[src/rtl/aes_dec_cntx.sv]
// AES-128 inverse-cipher round controller: optional forward key expansion, then 11 inverse rounds.
// Outputs decode only from registered state and counters; the done pulse comes 22 cycles after accept (12 with key_same).
module aes_dec_cntx (
  input  logic       clk,
  input  logic       rst,
  input  logic       start,
  input  logic       key_same,
  input  logic       abort,
  output logic       accept,
  output logic       busy,
  output logic [3:0] rnd_no,
  output logic       enb_isb,
  output logic       enb_isr,
  output logic       enb_imc,
  output logic       enb_ar,
  output logic       enb_ks,
  output logic       ks_dir,
  output logic       done,
  output logic [9:0] completed_round
);

  typedef enum logic [1:0] {IDLE, KEXP, ROUND, DONE} state_t;

  state_t     state, state_nxt;
  logic [3:0] kcnt, kcnt_nxt;
  logic [3:0] rnd, rnd_nxt;

  always_ff @(posedge clk) begin
    if (rst) begin
      state <= IDLE;
      kcnt  <= 4'd0;
      rnd   <= 4'd0;
    end else begin
      state <= state_nxt;
      kcnt  <= kcnt_nxt;
      rnd   <= rnd_nxt;
    end
  end

  always_comb begin
    state_nxt       = state;
    kcnt_nxt        = kcnt;
    rnd_nxt         = rnd;
    accept          = 1'b0;
    busy            = 1'b0;
    done            = 1'b0;
    rnd_no          = 4'd0;
    enb_isb         = 1'b0;
    enb_isr         = 1'b0;
    enb_imc         = 1'b0;
    enb_ar          = 1'b0;
    enb_ks          = 1'b0;
    ks_dir          = 1'b0;
    completed_round = 10'd0;

    if (abort && state != IDLE) begin
      state_nxt = IDLE;
      kcnt_nxt  = 4'd0;
      rnd_nxt   = 4'd0;
    end else begin
      case (state)
        IDLE: begin
          kcnt_nxt = 4'd0;
          rnd_nxt  = 4'd0;
          if (start && !abort) begin
            if (key_same) begin
              state_nxt = ROUND;
              rnd_nxt   = 4'd10;
            end else begin
              state_nxt = KEXP;
              kcnt_nxt  = 4'd1;
            end
          end
        end
        KEXP: begin
          if (kcnt == 4'd10) begin
            state_nxt = ROUND;
            kcnt_nxt  = 4'd0;
            rnd_nxt   = 4'd10;
          end else begin
            kcnt_nxt = kcnt + 4'd1;
          end
        end
        ROUND: begin
          if (rnd == 4'd0) state_nxt = DONE;
          else             rnd_nxt   = rnd - 4'd1;
        end
        default: begin
          state_nxt = IDLE;
          kcnt_nxt  = 4'd0;
          rnd_nxt   = 4'd0;
        end
      endcase
    end

    accept = (state == IDLE);
    busy   = (state == KEXP) || (state == ROUND);
    done   = (state == DONE);

    if (state == KEXP) enb_ks = 1'b1;

    // Round 10 is the lone AddRoundKey; round 0 skips InvMixColumns and the key step.
    if (state == ROUND) begin
      rnd_no  = rnd;
      enb_ar  = 1'b1;
      enb_isb = (rnd != 4'd10);
      enb_isr = (rnd != 4'd10);
      enb_imc = (rnd != 4'd10) && (rnd != 4'd0);
      enb_ks  = (rnd != 4'd0);
      ks_dir  = (rnd != 4'd0);
      if (rnd != 4'd0 && rnd <= 4'd10) completed_round = 10'd1 << (4'd10 - rnd);
    end
  end

endmodule

[config.mk]
export PLATFORM = ihp-sg13g2
export DESIGN_NAME = aes_dec_cntx
export DESIGN_NICKNAME = d
export VERILOG_FILES = /design/src/rtl/aes_dec_cntx.sv
export SDC_FILE = /design/constraint.sdc
export NUM_CORES = 1
export LEC_CHECK = 0
export BUFFER_PORTS_ARGS = -buffer_cell sg13g2_buf_2
export CAP_MARGIN = 20
export CORE_AREA = 25 25 88 91
export CTS_CLUSTER_SIZE = 8
export DETAILED_ROUTE_END_ITERATION = 8
export DIE_AREA = 0 0 113 116
export HOLD_SLACK_MARGIN = 0.15
export PLACE_DENSITY = 0.7
export SLEW_MARGIN = 20
export SYNTH_ARGS = -nofsm -noshare
export SYNTH_HDL_FRONTEND = slang
export SYNTH_SLANG_ARGS = --single-unit
[constraint.sdc]
create_clock -name clk -period 1.2 [get_ports clk]
set_clock_uncertainty 0.15 [all_clocks]
set_input_delay 0.12 -clock clk [delete_from_list [all_inputs] [get_ports clk]]
set_output_delay 0.12 -clock clk [all_outputs]
set_load 0.02 [all_outputs]
## After elaboration in Yosys (flattened, before gate mapping)

Cells that the tools add are included.
W data, S select, Z words.

| storage, ports and cells | value |
|---|---|
| bits of input ports | 5 |
| logic and storage cells | 53 |
| register bits after elaboration | 10 |

| cells by class | value |
|---|---|
| shifts and indexed selects | 1 |
| add/sub/neg operators | 3 |
| $lt $le $gt $ge | 1 |
| mux-type cells | 23 |
| reduce and logical (&&, ||, !) cells | 13 |
| equality and inequality tests | 9 |

Operators by type and width:

| cell | number |
|---|---|
| $mux W4 | 6 |
| $pmux W4 S3 | 2 |
| $mux W10 | 2 |
| $shl A1 B4 Y10 const A | 1 |
| $mux W1 | 8 |
| $mux W2 | 4 |
| $ne A2 B2 Y1 const B | 3 |
| $pmux W2 S3 | 1 |
| $add A4 B1 Y4 const B | 1 |
| $eq A2 B2 Y1 const B | 2 |
| $eq A4 B4 Y1 const B | 1 |
| $le A4 B4 Y1 const B | 1 |
| $logic_and A1 B1 Y1 | 4 |
| $logic_not A4 Y1 | 1 |
| $ne A4 B4 Y1 const B | 1 |
| $reduce_bool A4 Y1 | 1 |
| $sub A4 B1 Y4 const B | 1 |
| $sub A4 B4 Y4 const A | 1 |
| $reduce_and A3 Y1 | 1 |
| $eq A2 B1 Y1 const B | 1 |
| $logic_not A2 Y1 | 1 |
| $ne A2 B1 Y1 const B | 1 |
| $reduce_and A2 Y1 | 1 |
| $reduce_bool A2 Y1 | 1 |
| other kinds (3) | 3 |

## Logic depth before layout (Yosys ltp)

Gate-level depths: netlist of the first run.

| logic depth | value |
|---|---|
| word-level depth | 4 |
| depth in mapped cells | 6 |
| mapped depth without buffers | 5 |

## Worst setup path after synthesis of the first run

Ideal clock, no wire load.

| timing path | value |
|---|---|
| path kind | reg2out |
| start | register state[0] |
| end | output completed_round[4] |
| required time | 0.930 ns |
| data arrival time | 0.891 ns |
| stages on the path, launching flop included | 6 |
| buffers on the path | 1 |
| setup slack | 0.039 ns |
| path through | dfrbpq_1 > nand2b_2 > inv_2 > buf_8 > nand2_1 > nor4_1 |

| between the ends | value |
|---|---|
| longest elaborated chain between the ends | 2 |

Ends and longest elaborated chain:

| what | line | text |
|---|---|---|
| start: declaration | 24 | `state_t state, state_nxt;` |
| start signal: assignment | 34 | `state <= state_nxt;` |
| $eq A2 B2 Y1 | 103 | `if (state == ROUND) begin` |
| $mux W10 | 103 |  |
| end: declaration | 19 | `output logic [9:0] completed_round` |

Every way passes these cells.

## Worst setup path after layout of the first run

| timing path | value |
|---|---|
| start | register state[0] |
| end | output completed_round[5] |

The elaborated chain is that of the path after synthesis.

==> impl_metrics.toml, run 1 <==
[synth]
syn_inst = 109
synth_area_leader_cell = "dfrbpq_1"
ys_warn_count = 1
synth_cell_types = 30
syn_area_mm2 = 0.00146
synthTopCellsByArea = "dfrbpq_1 34%, a21oi_1 8.1%, nor4_1 5.2%"
avgSynthCellArea_um2 = 13.4
yosysTopAreaCellShare_pct = 33.6
synth-seq-cells = 10
yosysSeqAreaShare_pct = 33.6

[cts]
cts_buffers = 3
h-tree-depth = 1
clock_latency_ps = 160
cts-root-to-sink-buffers = 2
cts-root-buf = "buf_2"
tritoncts = "done"
clock-sinks = 10
clk_pin_slew_worst_paths_ps = 60

[sta]
min_period_over_period_pct = 103
setup_ws_ps = -41.6
whs_ps = 199
tightest_slew_ps = 163
drv_fanout = 0
min_period_ps = 1240
finalHoldViolCount = 0
slew_headroom_pct = 93.5
slew_viol_final = 0
rsz0062_at_grt = "yes"
setup_viol = 1
clock.fmax_mhz = 805

[grt]
grt_remaining_overflow = 0
grt_max_degree = 9
antenna_found_initial = 0
grt_pass1_vias = 841
gr-usage-all-layers_pct = 3.66
grt_pass1_wl_mm = 5.39

[flow_run]
maxCapViolCount = 0

[outcome]
violations = "setup timing"
status = "finished with violations"

[pwr]
peakVddDrop_uv = 3120
leakage_nw = 129
cellPowerDensity_mw_per_mm2 = 556

[setup_path]
reg2reg_depth = 5
critPathBufInv = 3
startpoint_type = "register"
cp_num_cells = 5
critical_path_arrival_ps = 970
crit_type = "register to output port"
crit_top_cell = "buf_8"
crit_fanout = 8
critPathTopFamily = "buffers and inverters"
crit_path_end_kind = "output port"
cp_slowest_stage_delay_ps = 200
crit_required_ps = 930
crit_chain = "nand2b_2 > buf_8 > buf_8 > nor4_2 > buf_2"
crit_slowest_cell = "dfrbpq_2"

[detailed_routing]
viasPerCell = 5.31
vias = 887
drt-total-wl_mm = 3.72
drtIter0Drc = 65
ant_nets = 0
wl_per_cell_um = 22.3
firstDrtPassIters = 4
drc = 0

[floorplanning]
rows = 17
core_area_mm2 = 0.00401
die_x_um = 113
io_pins = 28
initial_core_util_pct = 36.4
die_area_mm2 = 0.0131
n_tap_cell = 0
die_h_um = 116

[min_path]
hp-class = "register to register"
hold_depth = 2

[finish]
fillCellCount = 239
antenna_cells = 0
nNetsFinal = 174
multi_input_area_um2 = 898
final_cell_mix = "30 x buf_2, 13 x buf_1, 11 x a21oi_1"
syn2layout_area_growth_pct = 48.1
regArea_um2 = 501
final_common_cell = "buf_2"
drive_above_1_share_pct = 38.9

[place]
dp_hpwl_mm = 2.65
io_buffer_count = 27
gp_congestion = 0.490
place_ws_ps = 88.7
## logic make-up after synthesis
family | after synthesis | share of synthesized area [%]
flip-flops | 10 | 33.6
XOR/XNOR | 2 | 1.99
AO/OA/AOI/OAI | 27 | 18.5
other | 1 | 0.498
buffers and inverters | 15 | 10.8
AND/OR/NAND/NOR | 54 | 34.6
## worst reg2reg max path, delay by kind of cell, from the launching register on
family                 cells  stage delay (ps)
DFF                        1              200
buffers and inverters      2              230
AOI/OAI and AO/OA          1              190
and+or+nand+nor            2              240
## through the flow
stage	instance area (µm²)	util [%]	cells	setup TNS [ps]	power, mW
6_report	2160	53.9	167	-41.6	1.20
5_1_grt	2160	53.9	167	-391	1.27
4_1_cts	1900	47.4	159	-21.6	1.07
3_5_place_dp	1740	43.4	149	0	0.917
3_3_place_gp	1740	43.4	149	0	0.908
2_1_floorplan	1520	-	118	0	0.832
## repair_timing
item | in CTS | in global routing
pin swaps | 1 | 5
setup buffers | 3 | 8
setup endpoints to repair | 12 | 15
hold buffers | 4 | 0
hold endpoints to repair | 5 | 0
resized for setup | 11 | 28
## power by group
group	internal [mW]	total, mW	switching (mW)
sequential	0.502	0.528	0.0258
combinational	0.263	0.551	0.288
clock	0.0499	0.122	0.0720
total	0.815	1.20	0.386
## registers in the layout (all words and copies together) (netlist names)
signal	count
kcnt	4
rnd	4
state	2
## synthesized netlist by cell type
| cell | instances |
|---|---|
| nand3b_1 | 1 |
| buf_16 | 1 |
| o21ai_1 | 7 |
| or3_1 | 1 |
| and3_1 | 1 |
| buf_4 | 1 |
| or2_1 | 4 |
| xnor2_1 | 2 |
| nand2b_2 | 2 |
| inv_2 | 1 |
| a21oi_2 | 1 |
| dfrbpq_1 | 10 |
| buf_8 | 1 |
| tiehi | 1 |
| nand2_1 | 9 |
| nor2_2 | 1 |
| nor4_2 | 1 |
| nor4_1 | 7 |
| nand3_1 | 1 |
| inv_1 | 7 |
| a21o_1 | 3 |
| and2_1 | 1 |
| nand2b_1 | 3 |
| nor2_1 | 10 |
| nor3_1 | 5 |
| a21oi_1 | 13 |
| nor2b_1 | 7 |
| a221oi_1 | 1 |
| a22oi_1 | 2 |
| buf_1 | 4 |
## per-layer routing
metal   global-route usage [%]  vias up  routed length [µm]
Metal1                       -      490                   -
Metal2                    10.7      381                2460
Metal3                    4.56       16                1210
Metal4                       0        0                  52
Metal5                       0        -                   0
## layout make-up
| cell class | instances | share of cell area, % |
|---|---|---|
| tie cells | 10 | 3.36 |
| repair buffers | 53 | 28.1 |
| inverters | 8 | 2.52 |
| flip-flops and latches | 10 | 23.2 |
| clock buffers | 3 | 1.26 |
| multi-input cells | 83 | 41.6 |
## final timing paths
path | start | end | slack [ps]
setup / recovery | state[0]$_SDFFE_PP0P_ | completed_round[5] | -40
hold / removal | kcnt[2]$_SDFFE_PP0N_ | kcnt[2]$_SDFFE_PP0N_ | 200
setup reg to reg | state[1]$_SDFFE_PP0P_ | rnd[1]$_SDFFE_PP0P_ | 60
hold reg to reg | kcnt[2]$_SDFFE_PP0N_ | kcnt[2]$_SDFFE_PP0N_ | 200
No activity file was read; power rests on OpenSTA's default activity.
==> run 2, diff against run 1 <==
Settings changed: ABC_AREA set to 1, SKIP_CTS_REPAIR_TIMING set to 1.
==> run 2 against run 1 <==
  * The flow still finishes with violations (setup timing)
  * Core utilization down 3.0 points
  * Final cell count up 7.2%
  * Critical path type unchanged
  * Register-to-register slack better by 50 ps
  * Setup slack better by 3.7 ps
  * Global-route usage about the same
  * Area after synthesis unchanged
  * Fmax up 0.29%
  * Combinational power down 17%
  * Non-clock buffer count down 4
  * Critical path depth up 1
  * Sequential share of layout area up 1.3 points
  * Count of clock-buffer cells in the layout unchanged
==> impl_metrics.toml, run 2 <==
[setup_path]
crit_required_ps = 930
crit_type = "register to output port"
crit_chain = "nand2_2 > nand2_2 > xnor2_1 > nand3_1 > nor2_1 > buf_2"
startpoint_type = "register"
crit_top_cell = "nand2_2"
crit_slowest_cell = "dfrbpq_2"
critical_path_arrival_ps = 970
cp_slowest_stage_delay_ps = 220
crit_fanout = 5
crit_path_end_kind = "output port"

[sta]
setup_ws_ps = -38.0
tightest_slew_ps = 185
setup_viol = 9
tns_ps = -156
min_period_ps = 1240
slew_viol_final = 0
finalHoldViolCount = 0
min_period_over_period_pct = 103
drv_fanout = 0
slew_headroom_pct = 92.6
whs_ps = 129
rsz0062_at_grt = "yes"
clock.fmax_mhz = 808

[grt]
antenna_found_initial = 0
gr-usage-all-layers_pct = 3.68
grt_max_degree = 9
grt_pass1_wl_mm = 5.31
grt_pass1_vias = 834
grt_remaining_overflow = 0

[synth]
avgSynthCellArea_um2 = 12.2
ys_warn_count = 1
synth_top_flop_cell = "dfrbpq_1"
syn_area_mm2 = 0.00146
synthTopCellsByArea = "dfrbpq_1 34%, nor2_1 11%, nand2_1 9.0%"
yosysTopAreaCellShare_pct = 33.6
yosys-top-cells-count = "23 x nor2_1, 18 x nand2_1, 10 x dfrbpq_1, 10 x inv_1"
synth-seq-cells = 10
synth_area_leader_cell = "dfrbpq_1"
synth.most_common_cell = "nor2_1"
yosysSeqAreaShare_pct = 33.6
syn_inst = 120
synth_cell_types = 23

[floorplanning]
n_tap_cell = 0
initial_core_util_pct = 36.4
rows = 17
io_pins = 28
core_area_mm2 = 0.00401
die_area_mm2 = 0.0131
die_x_um = 113
die_h_um = 116

[pwr]
peakVddDrop_uv = 5330
share_seq_of_total_power_pct = 49.0
pwr-share-comb_pct = 40.6
intPower_uw = 735
p_clk_share_pct = 10.4
p_switching_uw = 392
leakage_nw = 134
total_power_mw = 1.13
cellPowerDensity_mw_per_mm2 = 553
swShare_pct = 34.8

[finish]
reg.largest.list = "kcnt (4), rnd (4), state (2)"
syn2layout_area_growth_pct = 39.8
antenna_cells = 0
finalInstanceArea_mm2 = 0.00204
regArea_um2 = 499
fillCellCount = 240
nNetsFinal = 186
drive_above_1_share_pct = 38.0
multi_input_area_um2 = 860
final_common_cell = "buf_2"
final_cell_mix = "29 x buf_2, 18 x nor2_1, 18 x buf_1"

[outcome]
violations = "setup timing"
status = "finished with violations"

[cts]
cts-root-to-sink-buffers = 2
clock-sinks = 10
clk_pin_slew_worst_paths_ps = 60
clock_latency_ps = 160
tritoncts = "done"
h-tree-depth = 1
cts-root-buf = "buf_2"
cts_buffers = 3

[detailed_routing]
drc = 0
vias = 902
viasPerCell = 5.04
wl_metal4_um = 72
drtIter0Drc = 85
wl_metal2_mm = 1.91
ant_nets = 0
firstDrtPassIters = 4
drt-total-wl_mm = 3.68
metal3WireLength_mm = 1.70
wl_per_cell_um = 20.6

[min_path]
hp-class = "input pin to register"

[place]
io_buffer_count = 27
placed_area_mm2 = 0.00177
dp_hpwl_mm = 2.95
gp_congestion = 0.573

[flow_run]
maxCapViolCount = 0
## run 2: cell count changes after synthesis, sizes merged, moves of 4 or more
| cell | before | now |
|---|---|---|
| nor2 | 11 | 29 |
| nand2 | 9 | 21 |
| inv | 8 | 17 |
| nor4 | 8 | 0 |
| nand3 | 1 | 7 |
| buf | 7 | 2 |
| nor2b | 7 | 2 |
| nor3 | 5 | 9 |
| o21ai | 7 | 3 |
| or2 | 4 | 0 |
## run 2: kinds of logic (layout without fill, tap and decap cells)
| kind of cell | after synthesis | count (layout) | share of synthesized area, % |
|---|---|---|---|
| and+or+nand+nor | 71 | 71 | 41.2 |
| buffers and inverters | 19 | 69 | 9.83 |
| AOI/OAI and AO/OA | 15 | 15 | 10.9 |
| DFF | 10 | 10 | 33.6 |
| xor gates and xnor gates | 4 | 4 | 3.98 |
| other | 1 | 10 | 0.498 |
## run 2: area by class of cell
| class | instances | share of cell area [%] |
|---|---|---|
| inverters | 17 | 5.78 |
| tie cells | 10 | 3.56 |
| multi-input cells | 90 | 42.2 |
| flip-flops and latches | 10 | 24.5 |
| repair buffers | 49 | 22.7 |
| clock buffers | 3 | 1.33 |
## run 2: per-layer routing
layer,vias to the layer above,global-route usage [%],share of wire (%)
Metal4,0,0,2.0
Metal1,490,-,-
Metal3,17,6.22,46
Metal2,395,8.72,52
Metal5,-,0,0
## run 2: final timing paths
check,depth (start not counted),slack (ps),end,from
hold reg to reg,2,190,rnd[3]$_SDFFE_PP0P_,rnd[3]$_SDFFE_PP0P_
setup reg to reg,7,110,state[0]$_SDFFE_PP0P_,state[1]$_SDFFE_PP0P_
hold / removal,4,130,kcnt[0]$_SDFFE_PP0N_,start
setup / recovery,6,-40,completed_round[8],rnd[1]$_SDFFE_PP0P_
## run 2: worst max-delay path, delay by kind of cell, from the launching register on
family	cells	cell delay (ps)
buffers and inverters	1	110
AND/OR/NAND/NOR	4	380
XOR/XNOR	1	100
flip-flops	1	220
## run 2: power groups by stage
stage | sequential (mW) | clock [mW] | combinational, mW
after floorplan | 0.553 | 0 | 0.291
after CTS | 0.546 | 0.124 | 0.405
after detailed placement | 0.554 | 0 | 0.404
after global routing | 0.555 | 0.137 | 0.514
after global placement | 0.554 | 0 | 0.400
final | 0.552 | 0.117 | 0.458
## run 2: stage by stage
step	worst slack (ps)	utilization, %	instances
floorplan	105	-	129
global placement	73.9	44.1	158
detailed placement	71.9	44.1	158
CTS	-123	44.8	161
global route	-158	50.9	179
finish	-38.0	50.9	179
==> run 3, diff against run 2 <==
Settings changed: CELL_PAD_IN_SITES_DETAIL_PLACEMENT set to 1, CELL_PAD_IN_SITES_GLOBAL_PLACEMENT set to 1, PLACE_DENSITY 0.7 to 0.89, SLEW_MARGIN 20 to not set.
==> run 3 against run 2 <==
  * The run still ends with setup timing unresolved
  * Die area is the same
  * Routed wire length up 15%
  * Critical path type unchanged
  * Combinational power up 30%
  * Non-clock buffer count increased by 6
  * Critical endpoint is now completed_round[5]
  * Setup slack lost 15 ps
  * Worst hold slack gained 11 ps
  * Register-to-register slack worse by 80 ps
  * Largest cell class unchanged
  * Sequential power hardly changed
  * Highest routed layer unchanged
==> impl_metrics.toml, run 3 (synthesis results as in run 2) <==
[sta]
setup_ws_ps = -52.6
setup_viol = 8
min_period_ps = 1250
tns_ps = -308
clock.fmax_mhz = 798
tightest_slew_ps = 192
slew_headroom_pct = 92.4
min_period_over_period_pct = 104
drv_fanout = 0
finalHoldViolCount = 0
rsz0062_at_grt = "yes"
slew_viol_final = 0

[floorplanning]
core_area_mm2 = 0.00401
die_x_um = 113
n_tap_cell = 0
die_h_um = 116
die_area_mm2 = 0.0131
initial_core_util_pct = 36.4
rows = 17
io_pins = 28

[setup_path]
regToRegEndpoint = "rnd[2]$_SDFFE_PP0P_"
rrSetupSlack_ps = 30
crit_path_end_kind = "output port"
critical_path_arrival_ps = 980
crit_type = "register to output port"
crit_fanout = 6
reg2reg_depth = 10
startpoint_type = "register"
crit_required_ps = 930
r2r_start = "state[1]$_SDFFE_PP0P_"

[place]
placed_area_mm2 = 0.00176
place_ws_ps = 60.5
placed_cells = 157
io_buffer_count = 27
dp_hpwl_mm = 3.02
gp_congestion = 0.573

[grt]
grt_remaining_overflow = 0
grt_max_degree = 8
grt_pass1_wl_mm = 5.72
grt_pass1_vias = 929
gr-usage-all-layers_pct = 3.95
antenna_found_initial = 0

[pwr]
p_switching_uw = 435
swShare_pct = 34.4
cellPowerDensity_mw_per_mm2 = 567
peakVddDrop_uv = 6810
share_seq_of_total_power_pct = 43.6
pwr-share-comb_pct = 47.0
intPower_uw = 832
leakage_nw = 106
p_clk_share_pct = 9.4
total_power_mw = 1.27

[min_path]
hold_depth = 4
hp-class = "input pin to register"
holdPathEnd = "kcnt[0]$_SDFFE_PP0N_"
min_from = "start"

[outcome]
status = "finished with violations"
violations = "setup timing"

[cts]
tritoncts = "done"
cts_buffers = 3
h-tree-depth = 1
cts-root-buf = "buf_2"
clk_pin_slew_worst_paths_ps = 60
cts-root-to-sink-buffers = 2
clock-sinks = 10
clock_latency_ps = 160

[detailed_routing]
firstDrtPassIters = 4
drtIter0Drc = 56
viasPerCell = 5.15
drt-total-wl_mm = 4.24
vias = 953
wl_metal4_um = 76
routed.top_layer = "Metal4"
ant_nets = 0
metal3WireLength_mm = 1.96
wl_per_cell_um = 22.9
wl_metal2_mm = 2.21
drc = 0

[finish]
reg.largest.list = "kcnt (4), rnd (4), state (2)"
multi_input_area_um2 = 875
layout.cells.non_filler = 185
final_common_cell = "buf_2"
syn2layout_area_growth_pct = 53.2
antenna_cells = 0
nNetsFinal = 192
finalInstanceArea_mm2 = 0.00224
drive_above_1_share_pct = 42.7
fillCellCount = 305
regArea_um2 = 499
final_cell_mix = "30 x buf_2, 17 x nand2_1, 16 x nor2_1, 16 x buf_1, 13 x nor2_2"

[flow_run]
maxCapViolCount = 0
[run 3: cell count changes in the layout (fill, tap and decap cells not counted)]
cell / previous run / this run
buf_8: 2 / 8
buf_1: 18 / 16
nor2_1: 18 / 16
nor2_2: 11 / 13
buf_16: 0 / 1
buf_2: 29 / 30
nor3_1: 5 / 4
nor3_2: 4 / 5
[run 3: cell type report]
cell class	count	area share (%)
Timing Repair Buffer	55	28.8
Sequential cell	10	22.3
Tie cell	10	3.25
Clock buffer	3	1.22
Inverter	17	5.28
Multi-Input combinational cell	90	39.1
[run 3: worst max-delay path by stage]
stage / from / depth (start not counted) / end / slack [ps]
4_1_cts: rnd[1]$_SDFFE_PP0P_ / 6 / completed_round[1] / -140
6_report: state[1]$_SDFFE_PP0P_ / 7 / completed_round[5] / -50
2_1_floorplan: state[1]$_SDFFE_PP0P_ / 5 / completed_round[1] / 110
5_1_grt: state[1]$_SDFFE_PP0P_ / 7 / completed_round[6] / -140
3_5_place_dp: state[1]$_SDFFE_PP0P_ / 7 / rnd[2]$_SDFFE_PP0P_ / 60
3_3_place_gp: rnd[1]$_SDFFE_PP0P_ / 6 / completed_round[7] / 90
[run 3: critical path, stage by stage, from the launching register on]
cell      delay, ps
dfrbpq_2        220
inv_4            30
nor2_2          130
inv_4            70
nor2_2           90
nand2_2         110
nor2_2           90
buf_8            90
[run 3: stage by stage]
step,util [%],hold WS (ps)
floorplan,-,106
global placement,43.9,177
detailed placement,43.9,179
CTS,44.6,17.7
global route,55.7,157
finish,55.7,140
[run 3: metal layers]
| metal | global-route usage, % | vias to the layer above |
|---|---|---|
| Metal4 | 0 | 0 |
| Metal3 | 7.31 | 12 |
| Metal2 | 8.54 | 435 |
| Metal5 | 0 | - |
| Metal1 | - | 506 |
[run 3: power by group through the flow]
stage          Clock (mW)  Combinational (mW)  Sequential (mW)
6_report            0.119               0.596            0.553
2_1_floorplan           0               0.291            0.553
4_1_cts             0.125               0.403            0.552
3_5_place_dp            0               0.401            0.560
5_1_grt             0.139               0.657            0.558
3_3_place_gp            0               0.397            0.558
